--- src/rtl/udp_rx_pkg.sv ---
// Shared definitions for the UDP receive pixel unpacker: default header,
// one-hot FSM encoding and the error-counter width.
package udp_rx_pkg;

  localparam logic [31:0] FRAME_HEAD_DEF = 32'hF3ED7A93;
  localparam int          ERR_CNT_W      = 16;

  typedef enum logic [1:0] {
    IDLE = 2'b01,
    REC  = 2'b10
  } state_t;

endpackage

--- src/rtl/udp_rx_pix_unpack_hdr_det.sv ---
// Zero-latency frame-header detector: a 24-bit history of valid bytes is
// compared together with the byte currently on the bus.
module udp_rx_hdr_det
  import udp_rx_pkg::*;
#(
  parameter logic [31:0] FRAME_HEAD = FRAME_HEAD_DEF
) (
  input  logic       clk,
  input  logic       rstn,
  input  logic       valid,
  input  logic [7:0] data,
  input  logic       clr,
  output logic       hdr_match
);

  logic [23:0] sh;

  assign hdr_match = valid && ({sh, data} == FRAME_HEAD);

  // Clearing on an accepted match keeps trailing header bytes from
  // contributing to a second match.
  always_ff @(posedge clk or negedge rstn) begin
    if (!rstn) begin
      sh <= '0;
    end else if (clr) begin
      sh <= '0;
    end else if (valid) begin
      sh <= {sh[15:0], data};
    end
  end

endmodule

--- src/rtl/udp_rx_pix_unpack.sv ---
// Byte-stream to pixel unpacker with VTC-style vs/hs/de and timeout recovery.
// Optional UDP_RX_RESYNC_EN: a header seen mid-frame aborts and restarts.
module udp_rx_pix_unpack
  import udp_rx_pkg::*;
#(
  parameter logic [31:0] FRAME_HEAD = FRAME_HEAD_DEF,
  parameter int          PIX_BYTES  = 2,
  parameter int          H_ACT      = 640,
  parameter int          V_ACT      = 480,
  parameter int          TIMEOUT    = 50000
) (
  input  logic                   app_rx_clk,
  input  logic                   rstn,
  input  logic                   app_rx_data_valid,
  input  logic [7:0]             app_rx_data,
  output logic                   vid_clk,
  output logic                   vid_vs,
  output logic                   vid_hs,
  output logic                   vid_de,
  output logic [8*PIX_BYTES-1:0] vid_data,
  output logic                   frame_done,
  output logic                   frame_err,
  output logic [ERR_CNT_W-1:0]   err_cnt
);

  localparam int PIX_W  = 8 * PIX_BYTES;
  localparam int BI_W   = (PIX_BYTES > 1) ? $clog2(PIX_BYTES) : 1;
  localparam int X_W    = (H_ACT > 1) ? $clog2(H_ACT) : 1;
  localparam int Y_W    = (V_ACT > 1) ? $clog2(V_ACT) : 1;
  localparam int IDLE_W = $clog2(TIMEOUT + 1);

  function automatic logic [ERR_CNT_W-1:0] sat_inc(input logic [ERR_CNT_W-1:0] v);
    return (&v) ? v : v + 1'b1;
  endfunction

  state_t               state_q, state_nx;
  logic [BI_W-1:0]      idx_q, idx_nx;
  logic [X_W-1:0]       x_q, x_nx;
  logic [Y_W-1:0]       y_q, y_nx;
  logic [IDLE_W-1:0]    idle_q, idle_nx;
  logic [PIX_W-1:0]     acc_q, acc_nx, pix_next;
  logic [ERR_CNT_W-1:0] err_cnt_q, err_cnt_nx;
  logic                 vs_nx, hs_nx, de_nx, done_nx, err_nx;
  logic [PIX_W-1:0]     data_nx;
  logic                 hdr_match, sh_clr, resync_hit;

  assign vid_clk = app_rx_clk;
  assign err_cnt = err_cnt_q;

  udp_rx_hdr_det #(
    .FRAME_HEAD (FRAME_HEAD)
  ) u_hdr_det (
    .clk       (app_rx_clk),
    .rstn      (rstn),
    .valid     (app_rx_data_valid),
    .data      (app_rx_data),
    .clr       (sh_clr),
    .hdr_match (hdr_match)
  );

`ifdef UDP_RX_RESYNC_EN
  assign resync_hit = hdr_match;
`else
  assign resync_hit = 1'b0;
`endif

  // First received byte ends up in the MSBs.
  assign pix_next = PIX_W'({acc_q, app_rx_data});

  always_comb begin
    state_nx   = state_q;
    idx_nx     = idx_q;
    x_nx       = x_q;
    y_nx       = y_q;
    idle_nx    = idle_q;
    acc_nx     = acc_q;
    err_cnt_nx = err_cnt_q;
    vs_nx      = 1'b0;
    hs_nx      = 1'b0;
    de_nx      = 1'b0;
    data_nx    = '0;
    done_nx    = 1'b0;
    err_nx     = 1'b0;
    sh_clr     = 1'b0;
    unique case (state_q)
      IDLE: begin
        if (hdr_match) begin
          state_nx = REC;
          idx_nx   = '0;
          x_nx     = '0;
          y_nx     = '0;
          idle_nx  = '0;
          vs_nx    = 1'b1;
          sh_clr   = 1'b1;
        end
      end
      REC: begin
        if (resync_hit) begin
          idx_nx     = '0;
          x_nx       = '0;
          y_nx       = '0;
          idle_nx    = '0;
          vs_nx      = 1'b1;
          err_nx     = 1'b1;
          err_cnt_nx = sat_inc(err_cnt_q);
          sh_clr     = 1'b1;
        end else if (app_rx_data_valid) begin
          idle_nx = '0;
          acc_nx  = pix_next;
          if (idx_q == BI_W'(PIX_BYTES - 1)) begin
            idx_nx  = '0;
            de_nx   = 1'b1;
            data_nx = pix_next;
            hs_nx   = (x_q == '0);
            if (x_q == X_W'(H_ACT - 1)) begin
              x_nx = '0;
              if (y_q == Y_W'(V_ACT - 1)) begin
                y_nx     = '0;
                done_nx  = 1'b1;
                state_nx = IDLE;
              end else begin
                y_nx = y_q + 1'b1;
              end
            end else begin
              x_nx = x_q + 1'b1;
            end
          end else begin
            idx_nx = idx_q + 1'b1;
          end
        end else if (idle_q == IDLE_W'(TIMEOUT)) begin
          err_nx     = 1'b1;
          err_cnt_nx = sat_inc(err_cnt_q);
          state_nx   = IDLE;
        end else begin
          idle_nx = idle_q + 1'b1;
        end
      end
      default: state_nx = IDLE;
    endcase
  end

  always_ff @(posedge app_rx_clk or negedge rstn) begin
    if (!rstn) begin
      state_q    <= IDLE;
      idx_q      <= '0;
      x_q        <= '0;
      y_q        <= '0;
      idle_q     <= '0;
      acc_q      <= '0;
      err_cnt_q  <= '0;
      vid_vs     <= 1'b0;
      vid_hs     <= 1'b0;
      vid_de     <= 1'b0;
      vid_data   <= '0;
      frame_done <= 1'b0;
      frame_err  <= 1'b0;
    end else begin
      state_q    <= state_nx;
      idx_q      <= idx_nx;
      x_q        <= x_nx;
      y_q        <= y_nx;
      idle_q     <= idle_nx;
      acc_q      <= acc_nx;
      err_cnt_q  <= err_cnt_nx;
      vid_vs     <= vs_nx;
      vid_hs     <= hs_nx;
      vid_de     <= de_nx;
      vid_data   <= data_nx;
      frame_done <= done_nx;
      frame_err  <= err_nx;
    end
  end

endmodule
--- config.mk ---
export PLATFORM = ihp-sg13g2
export DESIGN_NAME = udp_rx_pix_unpack
export DESIGN_NICKNAME = d
export VERILOG_FILES = /design/src/rtl/udp_rx_pkg.sv /design/src/rtl/udp_rx_pix_unpack_hdr_det.sv /design/src/rtl/udp_rx_pix_unpack.sv
export SDC_FILE = /design/constraint.sdc
export NUM_CORES = 1
export LEC_CHECK = 0
export BUFFER_PORTS_ARGS = -buffer_cell sg13g2_buf_2
export CAP_MARGIN = 20
export CORE_MARGIN = 20
export CORE_UTILIZATION = 35
export CTS_CLUSTER_SIZE = 6
export DETAILED_ROUTE_END_ITERATION = 6
export PLACE_DENSITY_LB_ADDON = 0.08
export SETUP_SLACK_MARGIN = 0.5
export SLEW_MARGIN = 10
export SYNTH_ARGS = -nofsm -noshare
export SYNTH_HDL_FRONTEND = slang
export SYNTH_SLANG_ARGS = --single-unit
--- constraint.sdc ---
create_clock -name app_rx_clk -period 1.92 [get_ports app_rx_clk]
set_input_delay 0.192 -clock app_rx_clk [delete_from_list [all_inputs] [get_ports app_rx_clk]]
set_output_delay 0.192 -clock app_rx_clk [all_outputs]
set_load 0.01 [all_outputs]
==> results of run 1 <==
power by group:
part / total [mW] / internal [mW] / switching (mW)
sequential: 3.11 / 3.07 / 0.0347
clock: 2.28 / 1.58 / 0.692
combinational: 0.152 / 0.0588 / 0.0929
sequential cells by signal, indices dropped and copies added, names as in the netlist:
name	count
state_q	2
idle_q	16
y_q	9
vid_data	16
frame_err	1
u_hdr_det.sh	24
acc_q	8
err_cnt	16
vid_hs	1
idx_q	1
vid_vs	1
x_q	10
frame_done	1
vid_de	1
kinds of logic (layout without fill, tap and decap cells):
logic type | count (synthesis) | count (layout) | share of synthesized area, %
and+or+nand+nor | 208 | 208 | 21.7
buffers and inverters | 57 | 175 | 5.21
muxes | 19 | 19 | 3.88
DFF | 107 | 107 | 59.0
AOI/OAI and AO/OA | 55 | 55 | 5.96
xor gates and xnor gates | 26 | 26 | 4.25
metal layers:
metal / routed length [um] / vias to the layer above / global-route usage [%]
Metal1: - / 1940 / -
Metal2: 7660 / 1578 / 12.2
Metal3: 6930 / 32 / 8.55
Metal4: 120 / 0 / 0.0450
Metal5: 0 / - / 0
per-stage QoR:
step | area [um2] | power (mW) | setup slack [ps] | hold slack (ps)
4_1_cts | 10200 | 5.22 | 446 | 122
3_5_place_dp | 9310 | 3.29 | 304 | 253
6_report | 10600 | 5.53 | 477 | 23.1
2_1_floorplan | 8890 | 3.21 | 601 | 255
5_1_grt | 10600 | 5.70 | 439 | -4.74
3_3_place_gp | 9310 | 3.29 | 351 | 253
final timing paths:
| path | slack, ps | depth (start not counted) | start | endpoint |
|---|---|---|---|---|
| worst max-delay path | 480 | 4 | app_rx_clk | vid_clk |
| min in group asynchronous | 200 | 1 | rstn | idle_q[14]$_DFFE_PN0P_ |
| worst min register to register | 140 | 1 | acc_q[3]$_DFFE_PN0P_ | vid_data[11]$_DFF_PN0_ |
| max in group asynchronous | 1160 | 3 | rstn | u_hdr_det.sh[5]$_DFFE_PN0P_ |
| worst max register to register | 590 | 7 | idle_q[10]$_DFFE_PN0P_ | err_cnt[11]$_DFFE_PN0P_ |
| worst min-delay path | 20 | 2 | app_rx_data[5] | vid_data[5]$_DFF_PN0_ |
what timing repair did:
item,in CTS,in global routing
pin swaps,5,9
setup endpoints to repair,40,42
setup buffers,12,25
gates resized for setup,3,16
gates cloned,0,0
cell type report:
| cell class | instances | share of cell area (%) |
|---|---|---|
| clock inverter | 4 | 0.206 |
| timing repair buffer | 112 | 8.81 |
| multi-input combinational | 308 | 30.6 |
| inverter | 28 | 1.46 |
| clock buffer | 31 | 9.29 |
| sequential | 107 | 49.7 |
synthesized netlist by cell type (all sizes together):
cell    number  area (um2)
dfrbpq     107        5240
nor2        41         298
nand3       35         318
o21ai       31         281
nand2       30         225
buf         29         310
inv         28         152
and2        27         245
nand4       24         261
mux2        19         345
a21oi       15         136
nor3        15         158
xnor2       14         203
xor2        12         174
nor4        10         131
nor2b        7        63.5
a22oi        5        54.2
and4         5        72.6
or2          5        47.2
a221oi       4        58.1
and3         3        38.1
nand2b       2        18.1
nand3b       2        25.4
or4          2        29.0
worst reg2reg max path, stage by stage (launching register included):
cell and delay [ps]:
dfrbpq_1 230, or4_1 250, or2_2 150, nor4_2 170
buf_1 120, and2_2 130, nand4_1 120, xnor2_1 120
==> impl_metrics.yaml, run 1 <==
run_status:
  status: "finished, final reports clean"
global_route:
  grt_usage_pct: 5.11
  grt_overflow: 0
  antenna_found_initial: 0
  first_global_vias: 3628
  grt_pass1_wl_um: 23200
  grt_max_degree: 17
power_and_ir_drop:
  leakagePower_nw: 942
  peakVddDrop_uv: 4440
  power.density_nw_per_um2: 524
cts:
  clk_latency_ps: 350
  cts_tree: "done"
  root_buffer: "buf_8"
  postCtsHoldBufs: 0
  numCtsBuffers: 17
  clkSlewWorstSetupHoldPaths_ps: 20
  cts_max_level: 4
  cts.path.max_buffers: 2
setup_path:
  path_max_fanout: 7
  cp_num_buf_inv: 4
  cp.arrival_ps: 1250
  end_kind: "output pin"
  start_kind: "clock port"
  max_stage_delay_ps: 80
  worst-setup-path-type: "clk -> out"
  cp_cell_sequence: "buf_16 > buf_16 > buf_16 > buf_8"
  path_common_cell: "buf_16"
  crit_family: "buffers and inverters"
  slowest_stage: "buf_16"
  cp.required_ps: 1730
cells_and_area:
  area_growth_pct: 18.9
  layout.cells.most_common: "dfrbpq_1"
  multi_input_area_um2: 3230
  drive_above_1_share_pct: 17.8
  mostFrequentLayoutCells: "dfrbpq_1 (104), buf_2 (60), buf_1 (59)"
  layout.nets: 599
  register_area_um2: 5250
  n_antenna_cell: 0
  finalNonFillerCells: 590
  fill_cells: 1480
  utilization_pct: 42.9
timing:
  finalMaxSlewViolations: 0
  fin_skew_ps: 211
  setup_viol: 0
  setup_tns_ps: 0
  rsz0062_at_grt: "true"
  drv_fanout: 0
  hold_viol_final: 0
  slew-limit-headroom_pct: 89.1
  tightest_slew_ps: 274
placed_design:
  dp.cells: 532
  gp_congestion: 0.466
  portBuffers: 48
  dp_hpwl_um: 10900
routing:
  num_vias: 3550
  drc_errors: 0
  vias_per_cell: 6.02
  ant_nets: 0
  drt_iter0_drc: 141
  drtPass1Iterations: 4
  wl_per_cell_um: 24.9
  wl_um: 14700
synthesis:
  synth_nets: 483
  syn_area_um2: 8890
  synth_seq_cells: 107
  ys_warn_count: 1
  synth_cell_types: 31
  postSynthAreaPerCell_um2: 18.8
  syn_inst: 472
  ys_seq_area_share_pct: 59.0
floorplan:
  start_util_pct: 36.1
  die_h_um: 199
  nWellTaps: 0
  ios: 49
  die_w_um: 199
  core_area_um2: 24600
  die_area_um2: 39700
  rows: 41
run:
  drv_cap: 0
min_path:
  min_path_type: "in -> reg"
No activity file was read; power rests on OpenSTA's default activity.
==> inputs of run 2 (changes only) <==
- ABC_AREA: default -> 1
- clock period: 1.92 -> 1.2 ns (I/O delays scaled with it)
==> run 2 against run 1 <==
  * The flow now finishes with violations (negative setup slack)
  * Largest power group unchanged
  * Global-route usage increased by 1.2 points
  * Non-clock buffer count increased by 191
  * Sequential power increased by 58%
  * Sequential share of layout area decreased by 12 points
  * Final area increased by 32%
  * Highest routed layer is now Metal5
  * Clock skew decreased by 69 ps
==> impl_metrics.yaml, run 2 <==
setup_path:
  r2r-start: "err_cnt[1]$_DFFE_PN0P_"
  start_kind: "register"
  r2r_end: "err_cnt[10]$_DFFE_PN0P_"
  max_stage_delay_ps: 200
  cp.arrival_ps: 1710
  cp_num_buf_inv: 2
  reg2reg_slack_ps: -360
  slowest_stage: "dfrbpq_2"
  cp_cell_sequence: "nand2_2 > nor3_2 > nand4_1 > nor3_2 > nand4_1 > buf_1 > nor3_2 > nand3_1 > buf_4 > nand2_2 > nand2_1 > nand2_1"
  path_max_fanout: 5
  path_common_cell: "nor3_2"
  worst-setup-path-type: "reg -> reg"
  r2r_cells: 12
  cp.required_ps: 1350
  crit_family: "simple AND/OR/NAND/NOR gates"
  end_kind: "register"
synthesis:
  ys_warn_count: 1
  postSynthAreaPerCell_um2: 15.9
  synth.most_common_cell: "dfrbpq_1"
  synth_area_leader_cell: "dfrbpq_1"
  syn_area_um2: 9060
  syn_inst: 571
  synthDominantCellAreaShare_pct: 57.9
  synth_ff_type: "dfrbpq_1"
  synth_common_cells: "dfrbpq_1 (107), inv_1 (90), nand2_1 (86), nor2_1 (67), o21ai_1 (50)"
  synth_seq_cells: 107
  netlist_top_cells_area: "dfrbpq_1 (58%), nand2_1 (6.9%), inv_1 (5.4%)"
  synth_nets: 582
  synth_cell_types: 29
  ys_seq_area_share_pct: 57.9
timing:
  tightest_slew_ps: 246
  fin_ws_ps: -363
  hold_slack_ps: 22.8
  slew-limit-headroom_pct: 90.2
  hold_viol_final: 0
  rsz0062_at_grt: "true"
  setup_viol: 66
  fmax_ghz: 0.640
  fin_skew_ps: 142
  period_needed_ps: 1560
  final.period_utilization_pct: 130
  finalMaxSlewViolations: 0
  drv_fanout: 0
floorplan:
  die_w_um: 201
  ios: 49
  start_util_pct: 36.4
  die_area_um2: 40300
  rows: 41
  die_h_um: 201
  core_area_um2: 24800
  nWellTaps: 0
global_route:
  grt_max_degree: 17
  antenna_found_initial: 0
  grt_pass1_wl_um: 29700
  first_global_vias: 4868
  grt_usage_pct: 6.35
  grt_overflow: 0
cells_and_area:
  fill_cells: 1358
  register_area_um2: 5280
  layout.cells.most_common: "buf_1"
  drive_above_1_share_pct: 32.3
  n_antenna_cell: 0
  mostFrequentLayoutCells: "buf_1 (200), dfrbpq_1 (87), inv_1 (79)"
  largest_reg_flops: 24
  top_register: "u_hdr_det.sh"
  finalNonFillerCells: 897
  multi_input_area_um2: 3630
  area_growth_pct: 54.3
  layout.nets: 895
placed_design:
  dp.cells: 806
  pre_cts_slack_ps: -327
  gp_congestion: 0.476
  dp_hpwl_um: 14100
  portBuffers: 48
cts:
  numCtsBuffers: 17
  root_buffer: "buf_8"
  cts_tree: "done"
  cts_max_level: 4
  clk_latency_ps: 360
  cts.path.max_buffers: 2
  clkSlewWorstSetupHoldPaths_ps: 30
power_and_ir_drop:
  power.density_nw_per_um2: 650
  p_sw_mw: 1.41
  p_seq_share_pct: 54.0
  swShare_pct: 15.5
  p_int_mw: 7.67
  power.share.clock_pct: 42.5
  peakVddDrop_uv: 9390
  power_mw: 9.08
  leakagePower_nw: 794
  pwr-share-comb_pct: 3.5
routing:
  drt_iter0_drc: 155
  wl_per_cell_um: 21.0
  drc_errors: 0
  num_vias: 4700
  drtPass1Iterations: 4
  ant_nets: 0
  vias_per_cell: 5.24
  wl_um: 18800
min_path:
  whs_path_depth: 4
  worstHoldStart: "app_rx_data[0]"
  min_path_type: "in -> reg"
  whs_endpoint: "acc_q[0]$_DFFE_PN0P_"
run_status:
  status: "finished, violations left"
  violations: "negative setup slack"
run:
  drv_cap: 0
-- run 2: layout make-up --
| class | instances | share of cell area (%) |
|---|---|---|
| Clock buffer | 39 | 7.60 |
| Clock inverter | 4 | 0.156 |
| Inverter | 91 | 3.94 |
| Multi-Input combinational cell | 353 | 26.0 |
| Sequential cell | 107 | 37.8 |
| Timing Repair Buffer | 303 | 24.6 |
-- run 2: through the flow --
stage          utilization (%)  instance area [um2]  TNS (ps)
2_1_floorplan                -                 9430     -6450
3_3_place_gp              45.4                11300    -11420
3_5_place_dp              45.4                11300    -12850
4_1_cts                   52.2                13000    -11480
5_1_grt                   56.2                14000    -22690
6_report                  56.2                14000    -14640
-- run 2: layer usage --
layer / vias to the layer above / global-route usage, % / wire length (um)
Metal5: - / 0 / 18
Metal4: 5 / 0 / 373
Metal3: 84 / 10.3 / 8000
Metal2: 2024 / 15.7 / 10400
Metal1: 2587 / - / -
-- run 2: what timing repair did --
item | CTS | global route
gates resized for setup | 121 | 84
hold buffers | 0 | 1
setup buffers | 22 | 36
endpoints found under the hold margin | 0 | 1
pin swaps | 22 | 18
setup endpoints to repair | 131 | 116
-- run 2: worst min-delay path: stages --
cell and delay [ps]:
buf_2 60, buf_1 70, nand2_2 40, o21ai_1 40
-- run 2: logic make-up after synthesis --
| family | count (synthesis) | share of synthesized area (%) |
|---|---|---|
| compound gates | 81 | 8.31 |
| mux | 3 | 0.601 |
| simple gates | 261 | 24.2 |
| xor+xnor | 8 | 1.28 |
| buf+inv | 111 | 7.73 |
| flops | 107 | 57.9 |
-- run 2: power groups by stage --
| stage | clock network, mW | logic (mW) | registers (mW) |
|---|---|---|---|
| after floorplan | 0.133 | 0.106 | 4.94 |
| after global placement | 0.0284 | 0.285 | 4.94 |
| after detailed placement | 0.0284 | 0.288 | 4.94 |
| after CTS | 3.34 | 0.311 | 4.90 |
| after global routing | 4.07 | 0.355 | 4.91 |
| final | 3.86 | 0.315 | 4.90 |
-- run 2: how the worst max path moves through the flow --
stage | start | to | depth (start not counted)
detailed placement | u_hdr_det.sh[8]$_DFFE_PN0P_ | y_q[8]$_DFFE_PN0P_ | 12
CTS | u_hdr_det.sh[17]$_DFFE_PN0P_ | y_q[8]$_DFFE_PN0P_ | 12
floorplan | err_cnt[1]$_DFFE_PN0P_ | err_cnt[1]$_DFFE_PN0P_ | 11
global placement | u_hdr_det.sh[17]$_DFFE_PN0P_ | y_q[8]$_DFFE_PN0P_ | 12
global route | err_cnt[1]$_DFFE_PN0P_ | err_cnt[10]$_DFFE_PN0P_ | 12
finish | err_cnt[1]$_DFFE_PN0P_ | err_cnt[10]$_DFFE_PN0P_ | 12
